--- config.mk ---
export PLATFORM = asap7
export DESIGN_NAME = next_pc_predict
export DESIGN_NICKNAME = d
export VERILOG_FILES = /design/src/rtl/next_pc_predict.sv
export SDC_FILE = /design/constraint.sdc
export NUM_CORES = 1
export LEC_CHECK = 0
export BUFFER_PORTS_ARGS = -buffer_cell BUFx4_ASAP7_75t_R
export CAP_MARGIN = 20
export CORE_MARGIN = 1
export CORE_UTILIZATION = 55
export CORNER = TC
export DETAILED_ROUTE_END_ITERATION = 7
export GPL_TIMING_DRIVEN = 0
export PLACE_DENSITY = 0.75
export SLEW_MARGIN = 20
export SYNTH_ARGS = -nofsm -noshare
export SYNTH_HDL_FRONTEND = slang
export SYNTH_SLANG_ARGS = --single-unit
--- constraint.sdc ---
# times in ps, capacitances in fF
create_clock -name clk -period 820 [get_ports clk]
set_input_delay 164 -clock clk [delete_from_list [all_inputs] [get_ports clk]]
set_output_delay 164 -clock clk [all_outputs]
set_load 0.5 [all_outputs]
--- src/rtl/next_pc_predict.sv ---
// Fetch-stage next-PC selection with a direct-mapped BTB and 2-bit counters.
// Mispredicts detected in EX redirect fetch and flush the younger stages.
module next_pc_predict #(
  parameter int          ENTRIES  = 8,
  parameter logic [31:0] RESET_PC = 32'h0000_0000
) (
  input  logic        clk,
  input  logic        rst,
  input  logic        stall,
  input  logic [31:0] pc_cur,
  input  logic        ex_valid,
  input  logic        ex_is_cf,
  input  logic [31:0] ex_pc,
  input  logic        ex_taken,
  input  logic [31:0] ex_target,
  input  logic        ex_pred_taken,
  input  logic [31:0] ex_pred_target,
  output logic [31:0] pc_next,
  output logic        pred_taken,
  output logic [31:0] pred_target,
  output logic        flush,
  output logic [15:0] mispred_cnt
);

  localparam int IDX_W = $clog2(ENTRIES);
  localparam int TAG_W = 30 - IDX_W;

  typedef struct packed {
    logic             valid;
    logic [TAG_W-1:0] tag;
    logic [31:0]      target;
    logic [1:0]       ctr;
  } btb_entry_t;

  btb_entry_t btb_q [ENTRIES];

  logic [IDX_W-1:0] lk_idx, ex_idx;
  logic [TAG_W-1:0] lk_tag, ex_tag;
  btb_entry_t       lk_entry, ex_entry;
  logic             lk_hit, ex_hit;
  logic [31:0]      pc_plus4, ex_plus4;
  logic             mispredict;
  logic             btb_update;

  // The low two PC bits never take part in indexing or tagging.
  logic unused_pc_bits;
  assign unused_pc_bits = ^{pc_cur[1:0], ex_pc[1:0]};

  assign lk_idx   = pc_cur[IDX_W+1:2];
  assign lk_tag   = pc_cur[31:IDX_W+2];
  assign ex_idx   = ex_pc[IDX_W+1:2];
  assign ex_tag   = ex_pc[31:IDX_W+2];
  assign lk_entry = btb_q[lk_idx];
  assign ex_entry = btb_q[ex_idx];
  assign lk_hit   = lk_entry.valid && (lk_entry.tag == lk_tag);
  assign ex_hit   = ex_entry.valid && (ex_entry.tag == ex_tag);

  // 32-bit adds wrap naturally at the top of the address space.
  assign pc_plus4 = pc_cur + 32'd4;
  assign ex_plus4 = ex_pc + 32'd4;

  assign pred_taken  = !rst && lk_hit && lk_entry.ctr[1];
  assign pred_target = lk_hit ? lk_entry.target : pc_plus4;

  assign mispredict = !rst && ex_valid && ex_is_cf &&
                      ((ex_taken != ex_pred_taken) ||
                       (ex_taken && (ex_target != ex_pred_target)));
  assign flush      = mispredict;
  assign btb_update = ex_valid && ex_is_cf;

  // NOTE: always_comb with every output given a default first, so no latch can be inferred.
  always_comb begin
    pc_next = pc_plus4;
    if (rst)             pc_next = RESET_PC;
    else if (mispredict) pc_next = ex_taken ? ex_target : ex_plus4;
    else if (stall)      pc_next = pc_cur;
    else if (pred_taken) pc_next = pred_target;
  end

  // Lookup reads btb_q combinationally, so a same-cycle update is only seen next cycle.
  // NOTE: the BTB array is reset explicitly because lookups must miss immediately after reset.
  always_ff @(posedge clk) begin
    if (rst) begin
      for (int i = 0; i < ENTRIES; i++) begin
        btb_q[i] <= '{valid: 1'b0, tag: '0, target: '0, ctr: 2'b01};
      end
    end else if (btb_update) begin
      if (ex_hit) begin
        if (ex_taken) begin
          btb_q[ex_idx].target <= ex_target;
          if (ex_entry.ctr != 2'b11) btb_q[ex_idx].ctr <= ex_entry.ctr + 2'd1;
        end else if (ex_entry.ctr != 2'b00) begin
          btb_q[ex_idx].ctr <= ex_entry.ctr - 2'd1;
        end
      end else if (ex_taken) begin
        btb_q[ex_idx] <= '{valid: 1'b1, tag: ex_tag, target: ex_target, ctr: 2'b10};
      end
    end
  end

  // NOTE: sequential state uses non-blocking assignments only.
  always_ff @(posedge clk) begin
    if (rst) begin
      mispred_cnt <= '0;
    end else if (mispredict && (mispred_cnt != 16'hFFFF)) begin
      mispred_cnt <= mispred_cnt + 16'd1;
    end
  end

endmodule
### After elaboration in Yosys (flattened, before gate mapping)

Memory sizes are Yosys's and may differ from the RTL's.
Index checks and enable logic that the tools add are counted.

| operators by class | value |
|---|---|
| add/sub/neg operators | 5 |
| eq/ne operators | 6 |
| mux-type cells | 35 |
| bitwise operators | 3 |
| reduce and logical (&&, ||, !) cells | 14 |

Operators by type and width:

| operator | number |
|---|---|
| 2-to-1 mux 32 bit | 7 |
| adder 32 x 3 -> 32 bit, second input constant | 2 |
| 2-to-1 mux 62 bit | 1 |
| OR reduction 62 bit | 1 |
| equality test 27 bit | 2 |
| inequality test 32 bit | 1 |
| 2-to-1 mux 1 bit | 23 |
| adder 16 x 1 -> 16 bit, second input constant | 1 |
| inequality test 16 bit, second input constant | 1 |
| logical AND 1 bit | 10 |
| 2-to-1 mux 3 bit | 2 |
| 2-to-1 mux 2 bit | 2 |
| bitwise OR 1 bit | 3 |
| adder 2 x 1 -> 2 bit, second input constant | 1 |
| inequality test 2 bit, second input constant | 1 |
| nonzero test 2 bit | 1 |
| subtractor 2 x 1 -> 2 bit, second input constant | 1 |
| logical NOT 1 bit | 1 |
| logical OR 1 bit | 1 |
| inequality test 1 bit | 1 |

| storage, ports and cells | value |
|---|---|
| register bits | 16 |
| memory bits (writable) | 496 |
| output and inout port bits | 82 |
| memories | 1 |

Memories:

| name | words | bits a word | rd ports | clocked after Yosys merged registers in | wr ports | line | text |
|---|---|---|---|---|---|---|---|
| btb_q | 8 | 62 | 2 | 0 | 8 | 35 | `btb_entry_t btb_q [ENTRIES];` |

### Depth between registers and ports, before layout

Gate-level depths: netlist of run 1.
An unclocked memory read counts as a cell.

| logic depth | value |
|---|---|
| word-level depth | 12 |
| gate-level depth with buffers | 16 |
| mapped depth without buffers | 11 |

### Worst setup path before layout of run 1

No wires, ideal clock.

| timing path | value |
|---|---|
| path type | input -> output |
| from | input pc_cur[3] |
| to | output pc_next[31] |
| data arrival time | 585.0 ps |
| required time | 656.0 ps |
| setup slack | 71.0 ps |
| stages | 13 |
| path buffers | 2 |
| cell sequence | BUFx3 AND5x1 AND3x1 BUFx3 AND5x1 AND4x1 AND4x1 AND3x1 AND3x1 XNOR2x2 AO21x1 AO221x1 AND3x2 |

| on the way | value |
|---|---|
| longest elaborated chain between the ends | 9 |
| elaborated cells on any way between the ends | 11 |
| classes of those cells | add/sub (1); eq/ne (1); mux (5); reduce/logical (3); memory (1) |

Ends and longest elaborated chain:

| element | line | text |
|---|---|---|
| from (decl) | 10 | `input logic [31:0] pc_cur,` |
| parallel branches: the longest is 5 deep, another holds adder 32 x 3 -> 32 bit | n/a |  |
| 2-to-1 mux 32 bit (*) | 77 | `else if (pred_taken) pc_next = pred_target;` |
| 2-to-1 mux 32 bit (*) | 76 | `else if (stall) pc_next = pc_cur;` |
| 2-to-1 mux 32 bit (*) | 75 | `else if (mispredict) pc_next = ex_taken ? ex_target : ex_plus4;` |
| 2-to-1 mux 32 bit (*) | 74 | `if (rst) pc_next = RESET_PC;` |
| to (decl) | 18 | `output logic [31:0] pc_next,` |

Every way passes the cells marked *.

### Worst setup path after layout of run 1

| timing path | value |
|---|---|
| from | input pc_cur[3] |
| to | output pc_next[3] |

| on the way | value |
|---|---|
| longest elaborated chain between the ends | 9 |
| elaborated cells on any way between the ends | 11 |
| classes of those cells | add/sub (1); eq/ne (1); mux (5); reduce/logical (3); memory (1) |

Ends and longest elaborated chain:

| element | line |
|---|---|
| parallel branches: the longest is 6 deep, another holds adder 32 x 3 -> 32 bit | n/a |
| 2-to-1 mux 32 bit (*) | 76 |
| 2-to-1 mux 32 bit (*) | 75 |
| 2-to-1 mux 32 bit (*) | 74 |

Marked as above.

==> results.ini, run 1 <==
[run_status]
status = complete, but fails checks
violations = setup timing

[drt]
wl_per_cell_um = 4.45
drtIter0Drc = 1338
viasPerCell = 10.1
postRouteAntennaNets = 0
dr_total_vias = 44731
dr.pass1.iters = 5
post-route-drc-count = 0
wl_um = 19700

[finish]
final-instance-count-excl-fill = 4416
area_growth_pct = 9.24
final_cell_mix = DFFHQNx1 (512), OA21x2 (465), INVx1 (371)
layout-drive-gt1-share_pct = 41.0
stdcell_area_um2 = 517
final_common_cell = DFFHQNx1
antenna_cells = 0
final_nets = 4257

[power_and_ir_drop]
seqPwrFrac_pct = 44.5
p_sw_uw = 499
combPwrFrac_pct = 19.6
power_frac_clock_pct = 36.0
p_int_uw = 1210
leakage_uw = 0.509
power_uw = 1710
sw_frac_of_total_pct = 29.2
ir_drop_mv = 2.50
powerDensity_nw_per_um2 = 3300

[synth]
synthCells = 3896
synth.avg_cell_area_um2 = 0.122
synth-seq-cells = 512
ys_types = 51
synth_area_um2 = 474
yosysWarnings = 1
syn_nets = 4031
yosysSeqAreaShare_pct = 31.5

[setup_path]
worst-path-buf-inv = 5
critPathMaxFanout = 10
slowest_delay_ps = 51
crit_slowest_cell = AND5x2
cp.required_ps = 656
cp-start-kind = primary input
endpoint_kind = output port
cp.arrival_ps = 669
crit_family = compound AO/OA/AOI/OAI gates
path_class = primary input to output port
path_cells = BUFx3, INVx3, BUFx4f, OA211x2, OR3x1, AO33x2, AOI211x1, AND5x1, AND5x2, BUFx6f, OR2x2, OA211x2, OA21x2, AOI211x1, BUFx4

[floorplan]
row_count = 108
dieWidth_um = 31.3
fp.dieArea_um2 = 982
initial_utilization_pct = 55.5
core_um2 = 853
io_pins = 217
die_y_um = 31.3

[timing]
fin_crit_sh_pct = 102
slew_violations = 0
tightest_slew_ps = 132
clock_skew_ps = 16.0
setup_viol = 13
worst_slack_ps = -12.8
finalHoldViolCount = 0
min_period_ps = 833
rsz0062_at_grt = true
timing.fmax_mhz = 1200
relSlewSlack_pct = 58.7

[clock_network]
cts_made_buffers = 30
cts_sinks = 512
tritoncts = done
clock_path_buffers = 3
postCtsHoldBufs = 0
insertion_delay_ps = 113
cts-root-buf = BUFx8
clk_pin_slew_ps = 18
cts_max_level = 1

[placed_design]
gp_congestion = 0.754
dp_slack_ps = -55.6
numPlacedInstances = 4355
dp_hpwl_um = 14700
placed_cell_area_um2 = 501
portBuffers = 188

[grt]
grt_max_degree = 24
grt_use_total_pct = 22.9
grt_pass1_vias = 36015
grt_pass1_wl_um = 25700
grt_overflow = 0

[worst_hold_path]
hold_path.class = register to register

[flow_run]
drv_cap = 0

## cells by family (layout without fill, tap and decap cells)
kind of cell / after synthesis / after routing / synth area share (%)
flip-flops: 512 / 512 / 31.5
XOR/XNOR: 100 / 100 / 3.39
AO/OA/AOI/OAI: 1584 / 1584 / 36.9
buffers and inverters: 794 / 1043 / 10.6
AND/OR/NAND/NOR: 906 / 906 / 17.6
## per-stage QoR
step | TNS (ps) | hold WS [ps] | util [%]
floorplan | 0 | 54.4 | -
global placement | -1601 | 59.0 | 58.7
detailed placement | -1652 | 58.2 | 58.7
CTS | -0.629 | 59.0 | 60.5
global route | -19.3 | 61.4 | 60.6
finish | -78.2 | 59.3 | 60.6
## synthesized netlist by cell type (all sizes together)
cell type	n	share of area, %
AND2	87	1.6
AND3	152	2.8
AND4	35	0.76
AND5	14	0.46
AO21	261	4.8
AO22	8	0.22
AO221	20	0.62
AO222	1	0.037
AO31	1	0.049
AO32	218	5.4
AO33	4	0.12
AOI21	7	0.17
AOI211	9	0.33
AOI22	11	0.34
AOI221	5	0.22
BUF	418	7.1
DFFHQN	512	32
INV	376	3.5
NAND2	334	6.3
NAND3	13	0.47
NOR2	58	1.1
NOR3	4	0.14
OA21	465	10
OA211	276	6.8
OA22	20	0.62
OA222	7	0.26
OA31	1	0.046
OA33	10	0.31
OAI21	235	5.8
OAI22	25	0.77
OR2	26	0.48
OR3	151	2.8
OR4	27	0.58
OR5	5	0.12
XNOR2	60	2.0
XOR2	40	1.4
## worst paths after layout
path,to,slack [ps],start,cells after the start
max,pc_next[3],-13,pc_cur[3],15
min,btb_q[3][61]$_SDFFE_PP1P_,59,btb_q[3][61]$_SDFFE_PP1P_,1
max reg2reg,btb_q[0][56]$_DFFE_PP_,294,btb_q[3][45]$_DFFE_PP_,11
min reg2reg,btb_q[3][61]$_SDFFE_PP1P_,59,btb_q[3][61]$_SDFFE_PP1P_,1
## repair_timing
action                                  CTS  global route
setup buffers                             4             3
cloned                                    0             1
pin swaps                                 5             3
endpoints found under the setup margin   62            36
resized for setup                        53            20
## power by group through the flow
stage               logic, uW  clock network, uW  registers, uW
floorplan                 217                  0            785
global placement          317                  0            786
detailed placement        318                  0            786
CTS                       320                602            761
global route              333                623            758
finish                    334                614            759
## worst reg2reg max path, stage delays in order, from the launching register on
cell and delay, ps:
DFFHQNx1 69, OR3x1 36, OA211x2 35, OA22x2 36
AO22x1 31, OR5x1 48, OR4x1 54, OR3x1 49
BUFx12f 29, NAND2x2 30, BUFx2 50, OA21x2 44
## routing by layer
metal / routed length [um] / track usage, % / vias up
M7: 91 / 0.901 / -
M3: 8730 / 44.3 / 5672
M1: - / - / 14352
M4: 3790 / 10.7 / 1204
M2: 5230 / 45.5 / 23364
M6: 162 / 1.14 / 30
M5: 1670 / 11.3 / 109
## cell type report
class	count	area (um2)
fill	4698	336
multi-input combinational	2590	275
sequential	512	149
buffer	416	34.7
timing repair buffer	196	19.9
inverter	376	16.5
clock buffer	44	12.1
tap	271	7.90
clock inverter	11	1.74
## registers in the layout, indices dropped and copies added (netlist names)
register	flops
btb_q	496
mispred_cnt	16
No activity file was read; power rests on OpenSTA's default activity.
==> run 2: changes to the inputs <==
==> constraint.sdc (replaced) <==
# times in ps, capacitances in fF
create_clock -name clk -period 820 [get_ports clk]
set_input_delay 0 -clock clk [delete_from_list [all_inputs] [get_ports clk]]
set_output_delay 0 -clock clk [all_outputs]
set_load 0.5 [all_outputs]
==> run 2 against run 1 <==
The run ends with hold timing unresolved. Clock power barely moved. Flip-flop and latch count did not move. Clock skew fell by 1.4 ps. Sequential power barely moved. Cell count rose by 5.1%. Register-to-register slack barely moved. Combinational power rose by 5%. Power rose by 0.98%. Sequential share of layout area fell by 0.77 points. Critical endpoint unchanged. Highest routed layer unchanged.
==> results.ini, run 2 (synthesized netlist as in run 1, its figures left out) <==
[timing]
rsz0062_at_grt = false
tns_ps = 0
clock_skew_ps = 14.6
tightest_slew_ps = 117
slew_violations = 0
relSlewSlack_pct = 63.6
min_period_ps = 624
whs_ps = -4.37
timing.fmax_mhz = 1600
finalHoldViolCount = 4
fin_crit_sh_pct = 76.1
setup_viol = 0

[clock_network]
insertion_delay_ps = 113
clk_pin_slew_ps = 26
cts-root-buf = BUFx8
clock_path_buffers = 3
cts_max_level = 1
tritoncts = done
post-cts-setup-buffers = 0
cts_sinks = 512
cts_made_buffers = 30

[finish]
antenna_cells = 0
final_cell_mix = BUFx2 (600), DFFHQNx1 (512), OA21x2 (465)
area_growth_pct = 12.2
top_register = btb_q
largestRegisters = btb_q x496, mispred_cnt x16
layout-drive-gt1-share_pct = 43.6
largest_reg_flops = 496
final_common_cell = BUFx2
final_nets = 4484

[drt]
wl_m2_um = 5130
post-route-drc-count = 0
wl_m4_um = 4000
postRouteAntennaNets = 0
dr.pass1.iters = 5
wl_um = 20400
wl_per_cell_um = 4.39
dr_total_vias = 45858
viasPerCell = 9.88
dr_wl_m3_um = 8910
drtIter0Drc = 1335

[run_status]
status = complete, but fails checks
violations = hold timing

[grt]
grt_pass1_wl_um = 26600
grt_overflow = 0
grt_max_degree = 24
grt_use_total_pct = 23.8
grt_pass1_vias = 37275

[setup_path]
critPathMaxFanout = 10
rr_worst_depth = 11
path_class = register to output port
cp-start-kind = register
cp.arrival_ps = 624
endpoint_kind = output port
cp.required_ps = 820

[worst_hold_path]
min_path_cells = 5
hold_path.class = primary input to register

[floorplan]
initial_utilization_pct = 55.5
dieWidth_um = 31.3
core_um2 = 853
io_pins = 217
die_y_um = 31.3
row_count = 108
fp.dieArea_um2 = 982

[power_and_ir_drop]
powerDensity_nw_per_um2 = 3240
ir_drop_mv = 2.46
leakage_uw = 0.522
p_int_uw = 1220
power_frac_clock_pct = 35.6
sw_frac_of_total_pct = 29.3
seqPwrFrac_pct = 44.0
p_sw_uw = 504
combPwrFrac_pct = 20.4

[placed_design]
portBuffers = 188
gp_congestion = 0.754
dp_hpwl_um = 14700

[flow_run]
drv_cap = 0

==> run 2: changes by cell type in the layout (fill, tap and decap cells not counted), moves of 3 or more <==
cell | before | now
BUFx2 | 342 | 600
BUFx3 | 44 | 30
BUFx4f | 20 | 12
OR3x2 | 7 | 1
AND5x2 | 7 | 3
INVx1 | 371 | 374
OR3x1 | 144 | 150
BUFx6f | 11 | 3
AND5x1 | 7 | 11
==> run 2: worst paths after layout <==
check	start	slack, ps	endpoint
hold / removal	ex_target[31]	-4	btb_q[6][33]$_DFFE_PP_
hold reg to reg	btb_q[3][61]$_SDFFE_PP1P_	60	btb_q[3][61]$_SDFFE_PP1P_
setup / recovery	btb_q[3][41]$_DFFE_PP_	196	pc_next[3]
setup reg to reg	btb_q[3][45]$_DFFE_PP_	294	btb_q[1][47]$_DFFE_PP_
==> run 2: power by group through the flow <==
| stage | logic (uW) | registers, uW | clock network (uW) |
|---|---|---|---|
| after CTS | 338 | 761 | 602 |
| final | 351 | 759 | 613 |
| after global routing | 351 | 758 | 623 |
| after detailed placement | 318 | 786 | 0 |
| after global placement | 317 | 786 | 0 |
| after floorplan | 217 | 785 | 0 |
==> run 2: layout make-up <==
cell class / instances / area, um2
inverter: 376 / 16.5
clock buffer: 44 / 12.1
sequential: 512 / 149
tap: 271 / 7.90
timing repair buffer: 421 / 36.2
fill: 4724 / 322
clock inverter: 11 / 1.74
multi-input combinational: 2590 / 274
buffer: 418 / 33.7
==> run 2: metrics by stage <==
step	std cells	utilization, %	total power, uW	setup slack (ps)	instance area (um2)
floorplan	3896	-	1000	373	474
global placement	4355	58.7	1100	267	501
detailed placement	4355	58.7	1100	267	501
CTS	4642	62.3	1700	204	531
global route	4643	62.3	1730	184	531
finish	4643	62.3	1720	196	531
==> run 2: metal layers <==
metal	GRT usage, %	vias to the layer above	share of wire [%]
M6	1.73	37	1.2
M2	45.2	23734	25
M1	-	14805	-
M3	45.6	5867	44
M7	1.22	-	0.59
M5	13.1	152	9.6
M4	12.2	1263	20
==> run 2: critical path: stages, from the launching register on <==
cell and delay, ps:
DFFHQNx1 74, NAND2x1 14, OA211x2 36, OR3x1 47
NAND3x1 31, AND4x1 32, AND5x1 42, AND5x1 51
BUFx2 44, OR2x2 37, OA211x2 30, OA21x2 23
AOI211x1 12, BUFx4 33
==> run 2: repair_timing <==
item,4_1_cts,5_1_grt
gates resized for setup,0,0
hold buffers,232,1
hold endpoints to repair,487,1
==> run 3: changes to the inputs <==
--- a/config.mk
+++ b/config.mk
@@ -5,6 +5,7 @@
 export SDC_FILE = /design/constraint.sdc
 export NUM_CORES = 1
 export LEC_CHECK = 0
+export ABC_AREA = 1
 export BUFFER_PORTS_ARGS = -buffer_cell BUFx4_ASAP7_75t_R
 export CAP_MARGIN = 20
 export CORE_MARGIN = 1
@@ -12,7 +13,7 @@
 export CORNER = TC
 export DETAILED_ROUTE_END_ITERATION = 7
 export GPL_TIMING_DRIVEN = 0
-export PLACE_DENSITY = 0.75
+export PLACE_DENSITY = 0.78
 export SLEW_MARGIN = 20
 export SYNTH_ARGS = -nofsm -noshare
 export SYNTH_HDL_FRONTEND = slang
==> constraint.sdc (replaced) <==
# times in ps, capacitances in fF
create_clock -name clk -period 550 [get_ports clk]
set_input_delay 0 -clock clk [delete_from_list [all_inputs] [get_ports clk]]
set_output_delay 0 -clock clk [all_outputs]
set_load 0.5 [all_outputs]
==> run 3 against run 2 <==
The flow finishes with violations (setup timing). Register-to-register slack worse by 240 ps. Count of clock-buffer cells in the layout grew 1. Setup slack worse by 200 ps. Non-clock buffer count rose by 78. Flip-flop and latch count unchanged. Power up 49%. Critical path type unchanged. Largest power group unchanged.
==> results.ini, run 3 <==
[synth]
synth-seq-cells = 512
synth_most_common_cell = INVx1
yosysSeqAreaShare_pct = 28.8
yosys.area.top_type = DFFHQNx1
synth_area_um2 = 518
synthCells = 4286
synth_flop_cell = DFFHQNx1
synthTopCellsByCount = INVx1 (599), DFFHQNx1 (512), NOR2x1 (431)
synth-async-reset-ratio_pct = 0
ys_types = 41
synth.avg_cell_area_um2 = 0.121
yosysWarnings = 1
synth_top_area_share_pct = 28.8
synth_area_leaders = DFFHQNx1 (29%), AOI21x1 (7.7%), NOR2x1 (7.3%)
syn_nets = 4421

[finish]
largest_reg_flops = 496
final_nets = 4993
top_register = btb_q
multi_input_area_um2 = 313
antenna_cells = 0
stdcell_area_um2 = 589
layout-drive-gt1-share_pct = 28.8
area_growth_pct = 13.6
final_common_cell = INVx1
final_cell_mix = INVx1 (590), DFFHQNx1 (510), BUFx2 (496)
largestRegisters = btb_q x496, mispred_cnt x16
regArea_um2 = 149
nFillCells = 4849

[timing]
clock_skew_ps = 13.5
min_period_ps = 555
slew_violations = 0
timing.fmax_mhz = 1800
tns_ps = -9.40
worst_slack_ps = -5.00
whs_ps = 5.15
tightest_slew_ps = 147
relSlewSlack_pct = 54.1
fin_crit_sh_pct = 101
setup_viol = 3
rsz0062_at_grt = true
finalHoldViolCount = 0

[worst_hold_path]
hold_path.class = primary input to register
hold_end = btb_q[7][8]$_DFFE_PP_
min_path_cells = 6
hold_start = ex_target[6]

[power_and_ir_drop]
powerDensity_nw_per_um2 = 4350
leakage_uw = 0.529
ir_drop_mv = 2.94

[drt]
dr_total_vias = 46081
wl_per_cell_um = 3.64
post-route-drc-count = 0
top_layer_used = M6
wl_m2_um = 5380
postRouteAntennaNets = 0
dr_wl_m3_um = 8630
dr.pass1.iters = 4
drtIter0Drc = 1079
wl_m4_um = 4000
viasPerCell = 8.93
wl_um = 18800

[placed_design]
portBuffers = 160
placed_cell_area_um2 = 543
gp_congestion = 0.678
dp_hpwl_um = 14400

[setup_path]
slowest_delay_ps = 61
cp.required_ps = 550
cp-start-kind = register
endpoint_kind = output port
worstReg2RegStart = btb_q[4][60]$_DFFE_PP_
cp.arrival_ps = 555
critPathMaxFanout = 10
worstReg2RegEnd = btb_q[2][52]$_DFFE_PP_
path_class = register to output port
worst-r2r-setup-slack_ps = 50
crit_slowest_cell = DFFHQNx1
crit_path_start = btb_q[4][56]$_DFFE_PP_
rr_worst_depth = 18
path_cells = NAND2x1, AND2x2, OAI21x1, AOI21x1, BUFx3, NOR2x1, NAND2x1, NOR2x1, NAND2x1, NOR2x1, NAND2x2, OAI21x1, INVx4, BUFx12f, AOI21x1, AOI21x1, BUFx4

[run_status]
violations = setup timing
status = complete, but fails checks

[clock_network]
clk_pin_slew_ps = 20
cts-root-buf = BUFx8
cts_max_level = 1
tritoncts = done
clock_path_buffers = 3
cts_made_buffers = 29
insertion_delay_ps = 110
cts_sinks = 512

[grt]
grt_overflow = 0
grt_pass1_wl_um = 25500
grt_max_degree = 25
grt_use_total_pct = 20.1
grt_pass1_vias = 37910

[floorplan]
initial_utilization_pct = 55.5
dieWidth_um = 32.7
core_um2 = 934
row_count = 113
die_y_um = 32.7
io_pins = 217
fp.dieArea_um2 = 1070

[flow_run]
drv_cap = 0

==> run 3: kinds of logic (layout without fill, tap and decap cells) <==
family | after synthesis | count (layout) | synth area share [%]
and+or+nand+nor | 1115 | 1116 | 20.5
DFF | 512 | 512 | 28.8
AOI/OAI and AO/OA | 1591 | 1591 | 36.9
buffers and inverters | 982 | 1575 | 11.2
xor gates and xnor gates | 86 | 86 | 2.66
==> run 3: what timing repair did <==
item | in CTS | in global routing
endpoints found under the hold margin | 469 | 0
setup buffers | 50 | 101
hold buffers | 228 | 0
resized for setup | 21 | 29
pin swaps | 8 | 31
cloned | 0 | 2
endpoints found under the setup margin | 51 | 50
==> run 3: through the flow <==
| stage | power [uW] | cells | setup WS, ps | utilization, % |
|---|---|---|---|---|
| finish | 2560 | 5163 | -5.00 | 63.0 |
| global route | 2580 | 5163 | -4.22 | 63.0 |
| CTS | 2530 | 5060 | 1.29 | 61.9 |
| detailed placement | 1670 | 4729 | 15.1 | 58.1 |
| global placement | 1670 | 4729 | 20.6 | 58.1 |
| floorplan | 1540 | 4286 | 131 | - |
==> run 3: critical path, delay by kind of cell (launching register included) <==
family | cells | cell delay (ps)
AOI/OAI and AO/OA | 5 | 101
buffers and inverters | 4 | 98
DFF | 1 | 61
and+or+nand+nor | 8 | 174
==> run 3: layout make-up <==
type,instances,area share [%]
Timing Repair Buffer,540,7.90
Multi-Input combinational cell,2793,53.1
Clock buffer,45,1.97
Buffer,377,5.38
Clock inverter,8,0.307
Sequential cell,512,25.4
Inverter,605,4.56
Tap cell,283,1.40
==> run 3: worst max-delay path by stage <==
stage / endpoint / cells after the start
floorplan: btb_q[2][50]$_DFFE_PP_ / 19
global placement: pc_next[9] / 20
detailed placement: pc_next[9] / 20
CTS: pc_next[6] / 17
global route: pc_next[6] / 18
finish: pc_next[5] / 17
==> run 3: power breakdown <==
part	internal [uW]	switching (uW)	leakage (uW)	total (uW)
Combinational	202	361	0.397	563
Clock	452	425	0.0193	877
Sequential	1110	6.18	0.112	1120
==> run 3: per-layer routing <==
metal | vias up | GRT usage, %
M3 | 5139 | 39.4
M1 | 15805 | -
M7 | - | 0
M6 | 0 | 0.0633
M2 | 24520 | 43.5
M5 | 32 | 4.67
M4 | 585 | 11.0
